<file path="src/rtl/alu_issue_ctrl_if.sv">
// Issue-stage bundle: instruction handshake, ALU operand/result path,
// writeback report and external register-file preload port.
interface alu_issue_ctrl_if #(
  parameter int DATA_W = 32,
  parameter int REG_AW = 4
);
  localparam int INSTR_W = 4 + 3 * REG_AW;

  logic               instr_valid;
  logic [INSTR_W-1:0] instr;
  logic               instr_ready;

  logic [DATA_W-1:0]  alu_input1;
  logic [DATA_W-1:0]  alu_input2;
  logic [3:0]         alu_operation;
  logic [DATA_W-1:0]  alu_result;

  logic               wb_valid;
  logic [REG_AW-1:0]  wb_addr;
  logic [DATA_W-1:0]  wb_data;

  logic               ext_we;
  logic [REG_AW-1:0]  ext_addr;
  logic [DATA_W-1:0]  ext_wdata;

  logic               busy;

  // Instruction source / ALU / preload side
  modport master (
    output instr_valid, instr, alu_result, ext_we, ext_addr, ext_wdata,
    input  instr_ready, alu_input1, alu_input2, alu_operation,
           wb_valid, wb_addr, wb_data, busy
  );

  // Issue controller side
  modport slave (
    input  instr_valid, instr, alu_result, ext_we, ext_addr, ext_wdata,
    output instr_ready, alu_input1, alu_input2, alu_operation,
           wb_valid, wb_addr, wb_data, busy
  );
endinterface

</file>
<file path="src/rtl/alu_issue_ctrl.sv">
// Issue/writeback controller for a combinational ALU with a local register file.
// Optional ILLEGAL_OP_TRAP_EN: opcodes 5..15 skip writeback and set sticky illegal_op.
//   state | meaning
//   IDLE  | ready for an instruction
//   EXEC  | operands/opcode on ALU, result captured at closing edge
//   WB    | writeback of captured result to R[rd]
module alu_issue_ctrl #(
  parameter int DATA_W = 32,
  parameter int REG_AW = 4
) (
  input  logic             clk,
  input  logic             rst,
`ifdef ILLEGAL_OP_TRAP_EN
  output logic             illegal_op,
`endif
  alu_issue_ctrl_if.slave  bus
);
  localparam int NREG = 1 << REG_AW;

  typedef enum logic [1:0] {
    IDLE = 2'd0,
    EXEC = 2'd1,
    WB   = 2'd2
  } state_t;

  state_t state, state_nxt;

  logic [3:0]        op_q;
  logic [REG_AW-1:0] rd_q, rs1_q, rs2_q;
  logic [DATA_W-1:0] result_q;
  logic [DATA_W-1:0] regs [NREG];
  logic [DATA_W-1:0] rdata1, rdata2;
  logic              accept, wb_fire, op_legal;

`ifdef ILLEGAL_OP_TRAP_EN
  assign op_legal = (op_q <= 4'd4);
`else
  assign op_legal = 1'b1;
`endif

  // R0 never holds a nonzero value, but the explicit mux keeps reads obviously zero.
  assign rdata1 = (rs1_q == '0) ? '0 : regs[rs1_q];
  assign rdata2 = (rs2_q == '0) ? '0 : regs[rs2_q];

  always_ff @(posedge clk or posedge rst) begin
    if (rst) state <= IDLE;
    else     state <= state_nxt;
  end

  always_comb begin
    state_nxt         = state;
    accept            = 1'b0;
    wb_fire           = 1'b0;
    bus.instr_ready   = 1'b0;
    bus.busy          = 1'b0;
    bus.alu_input1    = '0;
    bus.alu_input2    = '0;
    bus.alu_operation = '0;
    bus.wb_valid      = 1'b0;
    bus.wb_addr       = '0;
    bus.wb_data       = '0;
    case (state)
      IDLE: begin
        bus.instr_ready = 1'b1;
        if (bus.instr_valid) begin
          accept    = 1'b1;
          state_nxt = EXEC;
        end
      end
      EXEC: begin
        bus.busy          = 1'b1;
        bus.alu_input1    = rdata1;
        bus.alu_input2    = rdata2;
        bus.alu_operation = op_q;
        state_nxt         = WB;
      end
      WB: begin
        bus.busy     = 1'b1;
        wb_fire      = op_legal;
        bus.wb_valid = op_legal;
        bus.wb_addr  = rd_q;
        bus.wb_data  = result_q;
        state_nxt    = IDLE;
      end
      default: state_nxt = IDLE;
    endcase
  end

  always_ff @(posedge clk or posedge rst) begin
    if (rst) begin
      op_q     <= '0;
      rd_q     <= '0;
      rs1_q    <= '0;
      rs2_q    <= '0;
      result_q <= '0;
    end else begin
      if (accept) {op_q, rd_q, rs1_q, rs2_q} <= bus.instr;
      if (state == EXEC) result_q <= bus.alu_result;
    end
  end

  // Writeback is assigned last so it wins over a same-edge preload to the same register.
  always_ff @(posedge clk or posedge rst) begin
    if (rst) begin
      for (int i = 0; i < NREG; i++) regs[i] <= '0;
    end else begin
      if (bus.ext_we && bus.ext_addr != '0) regs[bus.ext_addr] <= bus.ext_wdata;
      if (wb_fire && rd_q != '0) regs[rd_q] <= result_q;
    end
  end

`ifdef ILLEGAL_OP_TRAP_EN
  always_ff @(posedge clk or posedge rst) begin
    if (rst)                         illegal_op <= 1'b0;
    else if (state == WB && !op_legal) illegal_op <= 1'b1;
  end
`endif

endmodule

</file>
<file path="src/flat_wrapper.sv">
// flat-port wrapper written by rule: the top's interface ports become plain ports
module alu_issue_ctrl_flat 
#(
  parameter int DATA_W = 32,
  parameter int REG_AW = 4
)
  (clk, rst, bus_instr_valid, bus_instr, bus_alu_result, bus_ext_we, bus_ext_addr, bus_ext_wdata, bus_instr_ready, bus_alu_input1, bus_alu_input2, bus_alu_operation, bus_wb_valid, bus_wb_addr, bus_wb_data, bus_busy);
  alu_issue_ctrl_if #(.DATA_W(DATA_W), .REG_AW(REG_AW)) bus_i ();
  input  logic clk;
  input  logic rst;
  input wire logic [$bits(bus_i.instr_valid)-1:0] bus_instr_valid;
  input wire logic [$bits(bus_i.instr)-1:0] bus_instr;
  input wire logic [$bits(bus_i.alu_result)-1:0] bus_alu_result;
  input wire logic [$bits(bus_i.ext_we)-1:0] bus_ext_we;
  input wire logic [$bits(bus_i.ext_addr)-1:0] bus_ext_addr;
  input wire logic [$bits(bus_i.ext_wdata)-1:0] bus_ext_wdata;
  output wire logic [$bits(bus_i.instr_ready)-1:0] bus_instr_ready;
  output wire logic [$bits(bus_i.alu_input1)-1:0] bus_alu_input1;
  output wire logic [$bits(bus_i.alu_input2)-1:0] bus_alu_input2;
  output wire logic [$bits(bus_i.alu_operation)-1:0] bus_alu_operation;
  output wire logic [$bits(bus_i.wb_valid)-1:0] bus_wb_valid;
  output wire logic [$bits(bus_i.wb_addr)-1:0] bus_wb_addr;
  output wire logic [$bits(bus_i.wb_data)-1:0] bus_wb_data;
  output wire logic [$bits(bus_i.busy)-1:0] bus_busy;
  assign bus_i.instr_valid = bus_instr_valid;
  assign bus_i.instr = bus_instr;
  assign bus_i.alu_result = bus_alu_result;
  assign bus_i.ext_we = bus_ext_we;
  assign bus_i.ext_addr = bus_ext_addr;
  assign bus_i.ext_wdata = bus_ext_wdata;
  assign bus_instr_ready = bus_i.instr_ready;
  assign bus_alu_input1 = bus_i.alu_input1;
  assign bus_alu_input2 = bus_i.alu_input2;
  assign bus_alu_operation = bus_i.alu_operation;
  assign bus_wb_valid = bus_i.wb_valid;
  assign bus_wb_addr = bus_i.wb_addr;
  assign bus_wb_data = bus_i.wb_data;
  assign bus_busy = bus_i.busy;
  alu_issue_ctrl #(.DATA_W(DATA_W), .REG_AW(REG_AW)) u_core (.clk(clk), .rst(rst), .bus(bus_i));
endmodule
</file>
<file path="config.mk">
export PLATFORM = ihp-sg13g2
export DESIGN_NAME = alu_issue_ctrl_flat
export DESIGN_NICKNAME = d
export VERILOG_FILES = /design/src/rtl/alu_issue_ctrl_if.sv /design/src/rtl/alu_issue_ctrl.sv /design/src/flat_wrapper.sv
export SDC_FILE = /design/constraint.sdc
export NUM_CORES = 2
export LEC_CHECK = 0
export BUFFER_PORTS_ARGS = -buffer_cell sg13g2_buf_2
export CORE_ASPECT_RATIO = 1.5
export CORE_MARGIN = 20
export CORE_UTILIZATION = 55
export CTS_CLUSTER_SIZE = 7
export DETAILED_ROUTE_END_ITERATION = 12
export PLACE_DENSITY_LB_ADDON = 0.12
export SETUP_SLACK_MARGIN = 0.05
export SLEW_MARGIN = 10
export SYNTH_ARGS = -nofsm -noshare
export SYNTH_HDL_FRONTEND = slang
export SYNTH_SLANG_ARGS = --single-unit
</file>
<file path="constraint.sdc">
create_clock -name clk -period 10.6 [get_ports clk]
set_clock_uncertainty 0.1 [all_clocks]
set_input_delay 0.53 -clock clk [delete_from_list [all_inputs] [get_ports clk]]
set_output_delay 0.53 -clock clk [all_outputs]
set_load 0.02 [all_outputs]
</file>
## After elaboration in Yosys (flattened, before gate mapping)

Cells that the tools add are included.
W data, S select, Z words.

- Word-level logic and storage cells: 73
- Bits in registers: 562
- Input bits: 88

- Mux-type cells: 28
- Order comparisons: 6
- Equality and inequality tests: 3
- Reductions and logical operators: 10
- Bitwise logic cells: 4

Operators by type and width:

| operator | number |
|---|---|
| $bwmux W512 | 2 |
| $mux W512 | 2 |
| $mux W32 | 11 |
| $bmux W32 S4 | 2 |
| $demux W32 S4 | 2 |
| $ge A5 B5 Y1 const B | 4 |
| $not A4 Y5 | 4 |
| $lt A5 B1 Y1 const B | 2 |
| $logic_not A4 Y1 | 2 |
| $mux W4 | 2 |
| $reduce_bool A4 Y1 | 2 |
| $mux W1 | 5 |
| $logic_and A1 B1 Y1 | 4 |
| $pmux W2 S2 | 1 |
| $eq A2 B1 Y1 const B | 1 |
| $eq A2 B2 Y1 const B | 1 |
| $logic_not A2 Y1 | 1 |
| $mux W2 | 1 |
| $ne A2 B2 Y1 const B | 1 |
| $reduce_or A2 Y1 | 1 |

## Logic depth before layout (Yosys ltp)

- Depth after elaboration: 9
- Mapped depth: 8
- Depth with buffers taken out: 5

## Worst setup path before layout

OpenSTA, ideal clock, no wires.

- Path type: register to output
- Start point: register u_core.rs2_q[0]
- End point: output bus_alu_input2[10]
- Path slack: 8.946 ns
- Path buffers: 3
- Stages on the path, launching flop included: 7
- Arrival time: 1.024 ns
- Cell sequence: dfrbpq_1 -> buf_4 -> buf_8 -> buf_2 -> mux4_1 -> a22oi_1 -> nand2b_1

- Word-level cells in the longest chain between the ends: 6
- Elaborated cells on any way between the ends: 7

RTL lines:

| item | RTL line | source |
|---|---|---|
| from (decl) | alu_issue_ctrl.sv:29 | `logic [REG_AW-1:0] rd_q, rs1_q, rs2_q;` |
| from (signal assigned) | alu_issue_ctrl.sv:97 | `if (accept) {op_q, rd_q, rs1_q, rs2_q} <= bus.instr;` |
| $not A4 Y5 (implied by the code) | alu_issue_ctrl.sv:43 | `assign rdata2 = (rs2_q == '0) ? '0 : regs[rs2_q];` |
| $bmux W32 S4 | alu_issue_ctrl.sv:43 |  |
| $mux W32 (implied by the code) (2 in series) | alu_issue_ctrl.sv:43 |  |
| $mux W32 * | alu_issue_ctrl.sv:43 |  |
| $mux W32 * | alu_issue_ctrl.sv:62 | `case (state)` |
| to (decl) | flat_wrapper.sv:19 | `output wire logic [$bits(bus_i.alu_input2)-1:0] bus_alu_input2;` |

Mark *: on every way between the ends. The rest lies on a longest branch, timed or not. The select of a mux whose other input is x is not followed.

## Worst setup path in the final report

- Start point: register u_core.rs1_q[0]
- End point: output bus_alu_input1[16]

- Word-level cells in the longest chain between the ends: 6
- Elaborated cells on any way between the ends: 7

RTL lines:

| item | RTL line | source |
|---|---|---|
| from (decl) | alu_issue_ctrl.sv:29 |  |
| from (signal assigned) | alu_issue_ctrl.sv:97 |  |
| $not A4 Y5 (implied by the code) | alu_issue_ctrl.sv:42 | `assign rdata1 = (rs1_q == '0) ? '0 : regs[rs1_q];` |
| $bmux W32 S4 | alu_issue_ctrl.sv:42 |  |
| $mux W32 (implied by the code) (2 in series) | alu_issue_ctrl.sv:42 |  |
| $mux W32 * | alu_issue_ctrl.sv:42 |  |
| $mux W32 * | alu_issue_ctrl.sv:62 |  |
| to (decl) | flat_wrapper.sv:18 | `output wire logic [$bits(bus_i.alu_input1)-1:0] bus_alu_input1;` |

Marks and branches as above.

==> flow_metrics.env <==
export IMPL_regToRegStartpoint="u_core.state[0]"
export IMPL_hp_start="u_core.op_q[1]"
export IMPL_nFillCells=5592
export IMPL_cts_hold_buffers_added=0
export IMPL_critPathRequiredTime_ps=9970
export IMPL_r2r_end="u_core.regs[178]"
export IMPL_gp_congestion=0.533
export IMPL_drt_vias_per_instance=8.15
export IMPL_cpPeakStageDelay_ps=300
export IMPL_status="complete, but fails checks"
export IMPL_ir_drop_uv=2060
export IMPL_dp_hpwl_um=122000
export IMPL_dieArea_um2=145000
export IMPL_path_common_cell="buf_1"
export IMPL_cap_violations=0
export IMPL_worst_pin_slew_ps=1020
export IMPL_pin_count=195
export IMPL_clock_power_share=0.213
export IMPL_numCtsBuffers=93
export IMPL_synth_seq_cells=530
export IMPL_cts_buffer_depth=3
export IMPL_port_buffer_count=194
export IMPL_cp_num_buf_inv=9
export IMPL_reg2reg_depth=8
export IMPL_syn_avg_cell_area_um2=23.7
export IMPL_path_clk_slew_ps=20
export IMPL_end_kind="primary output"
export IMPL_placedInstanceArea_um2=62900
export IMPL_start_util=0.557
export IMPL_drv_fanout=1
export IMPL_drive_gt1_frac=0.105
export IMPL_swShare=0.248
export IMPL_grt_max_degree=17
export IMPL_power_density_nw_per_um2=139
export IMPL_path_max_fanout=8
export IMPL_cts_setup_buffers=0
export IMPL_leakage_uw=3.45
export IMPL_finalSetupTns_ps=0
export IMPL_post_cts_resized=0
export IMPL_synthesis_area_um2=63700
export IMPL_track_usage=0.143
export IMPL_die_width_um=318
export IMPL_cts_tree="built"
export IMPL_hold_class="flop to flop"
export IMPL_grt_pass1_vias=25357
export IMPL_nWellTaps=0
export IMPL_max_freq_mhz=259
export IMPL_intPower_uw=7050
export IMPL_slew_violations=0
export IMPL_ys_warn_count=1
export IMPL_crit_path_top_delay_cell="buf_1"
export IMPL_ys_flop_type="dfrbpq_1"
export IMPL_antenna_left=0
export IMPL_timing_hold_violations_final=0
export IMPL_antenna_found_initial=0
export IMPL_stdcell_area_um2=67300
export IMPL_p_seq_frac=0.488
export IMPL_vias=24985
export IMPL_reg2reg_slack_ps=8020
export IMPL_rows=109
export IMPL_dr_pass1_iters=5
export IMPL_rsz0062_at_grt="no"
export IMPL_setup_viol=0
export IMPL_synthCells=2689
export IMPL_seq_area_frac_synth=0.408
export IMPL_critical_path_cell_chain="buf_1, buf_1, buf_1, buf_1, buf_1, buf_1, buf_1, buf_1, mux2_1, a221oi_1, nor4_1, a21o_1, buf_2"
export IMPL_hold_path_depth=1
export IMPL_syn_num_nets=2777
export IMPL_critPathLaunchType="flop"
export IMPL_worstSetupPathType="flop to primary output"
export IMPL_core_area_um2=114000
export IMPL_power_frac_comb=0.298
export IMPL_critPathTopFamily="buffers and inverters"
export IMPL_dpl_worst_slack_ps=7140
export IMPL_holdPathEnd="u_core.op_q[1]"
export IMPL_syn_to_final_growth_pct=5.72
export IMPL_min_period_ps=3860
export IMPL_drtIter0Drc=1753
export IMPL_routedWlPerCell_um=53.2
export IMPL_finalWorstSetupSlack_ps=6740
export IMPL_num_antenna_cells=0
export IMPL_worst_ep_arrival_time_ps=3230
export IMPL_violations="fanout limit"
export IMPL_numClockSinks=530
export IMPL_h_tree_depth=4
export IMPL_drc=0
export IMPL_grt_overflow=0
export IMPL_p_switching_uw=2330
export IMPL_die_height_um=457
export IMPL_grt_first_pass_wirelength_um=231000
export IMPL_nets=3150
export IMPL_fin_crit_sh=0.364
export IMPL_drt_total_wl_um=163000
export IMPL_root_buffer="buf_16"
export IMPL_clk_latency_ps=330
export IMPL_relSlewSlack=0.594
export IMPL_synth_cell_types=32
cells in the final DEF, fill, tap and decap left out, drive strengths merged:
cell type	synthesis	layout
a21o	23	23
a21oi	18	18
a221oi	70	70
a22oi	33	33
and2	41	41
and3	2	2
and4	1	1
buf	385	760
dfrbpq	530	530
inv	6	7
mux2	1149	1149
mux4	161	161
nand2	18	18
nand2b	62	62
nand3	5	5
nand3b	6	6
nor2	62	62
nor2b	38	38
nor3	47	47
nor4	21	21
o21ai	10	10
or3	1	1
worst register-to-register path, delay by kind of cell, from the launching register on:
family | cells | stage delay, ps
buffers and inverters | 4 | 1170
DFF | 1 | 180
muxes | 1 | 260
and+or+nand+nor | 3 | 750
stage by stage:
stage	utilization	cells	total power, uW	hold WS, ps
3_3_place_gp	0.550	2967	7240	209
6_report	0.589	3065	9380	217
3_5_place_dp	0.550	2967	7320	212
4_1_cts	0.589	3065	9320	202
5_1_grt	0.589	3065	9690	206
2_1_floorplan	-	2689	6780	198
per-layer routing:
layer,GRT usage,vias to the layer above,routed length [um]
Metal3,0.220,968,71300
Metal1,-,11326,-
Metal4,0.00709,8,8020
Metal5,0.000117,-,89
Metal2,0.360,12683,83600
power by group through the flow:
stage,logic [uW],clock network (uW),registers (uW)
global placement,2700,0,4540
floorplan,2350,0,4430
CTS,2770,1990,4560
finish,2800,2000,4580
detailed placement,2750,0,4580
global route,2980,2060,4650
layout make-up:
cell class                 count  area, um^2  share of cell area
clock buffer                  97        4400              0.0654
clock inverter                 1        7.26            0.000108
inverter                       6        45.4            0.000674
multi-input combinational   1768       31700               0.471
sequential                   530       26000               0.386
timing repair buffer         663        5160              0.0767
state kept, by name, indices dropped and copies added (netlist names):
| name | flops |
|---|---|
| u_core.regs | 480 |
| u_core.result_q | 32 |
| u_core.op_q | 4 |
| u_core.rd_q | 4 |
| u_core.rs1_q | 4 |
| u_core.rs2_q | 4 |
| u_core.state | 2 |
logic make-up after synthesis:
kind of cell | share of synthesized area
AOI/OAI and AO/OA | 0.0302
buffers and inverters | 0.0938
DFF | 0.408
muxes | 0.424
and+or+nand+nor | 0.0445
how the worst max path moves through the flow:
stage / from / to / slack (ps) / cells after the start
after floorplan: rst / u_core.op_q[0] / 860 / 1
after global placement: u_core.rs1_q[0] / bus_alu_input1[16] / 7190 / 13
after detailed placement: u_core.rs1_q[0] / bus_alu_input1[16] / 7140 / 13
after CTS: u_core.rs1_q[0] / bus_alu_input1[16] / 6730 / 13
after global routing: u_core.rs1_q[0] / bus_alu_input1[16] / 6540 / 13
final: u_core.rs1_q[0] / bus_alu_input1[16] / 6740 / 13
synth_stat cells (2+ instances only):
master    count  share of area
mux2_1     1149           0.33
dfrbpq_1    530           0.41
mux4_1      161          0.096
buf_1       108          0.012
buf_8       100          0.037
buf_4        97          0.022
a221oi_1     70          0.016
buf_2        62         0.0088
nand2b_1     57         0.0081
nor2_1       53         0.0060
and2_1       41         0.0058
nor2b_1      38         0.0054
nor3_1       36         0.0051
a22oi_1      33         0.0056
a21o_1       23         0.0046
nor4_1       21         0.0036
a21oi_1      18         0.0026
buf_16       18          0.013
nand2_1      17         0.0019
nor3_2       11         0.0028
o21ai_1      10         0.0014
nor2_2        9         0.0015
nand3b_1      6         0.0012
nand2b_2      5         0.0011
nand3_1       5        0.00071
inv_1         3        0.00026
and3_1        2        0.00040
inv_4         2        0.00034
Power figures use the tool's default switching activity.
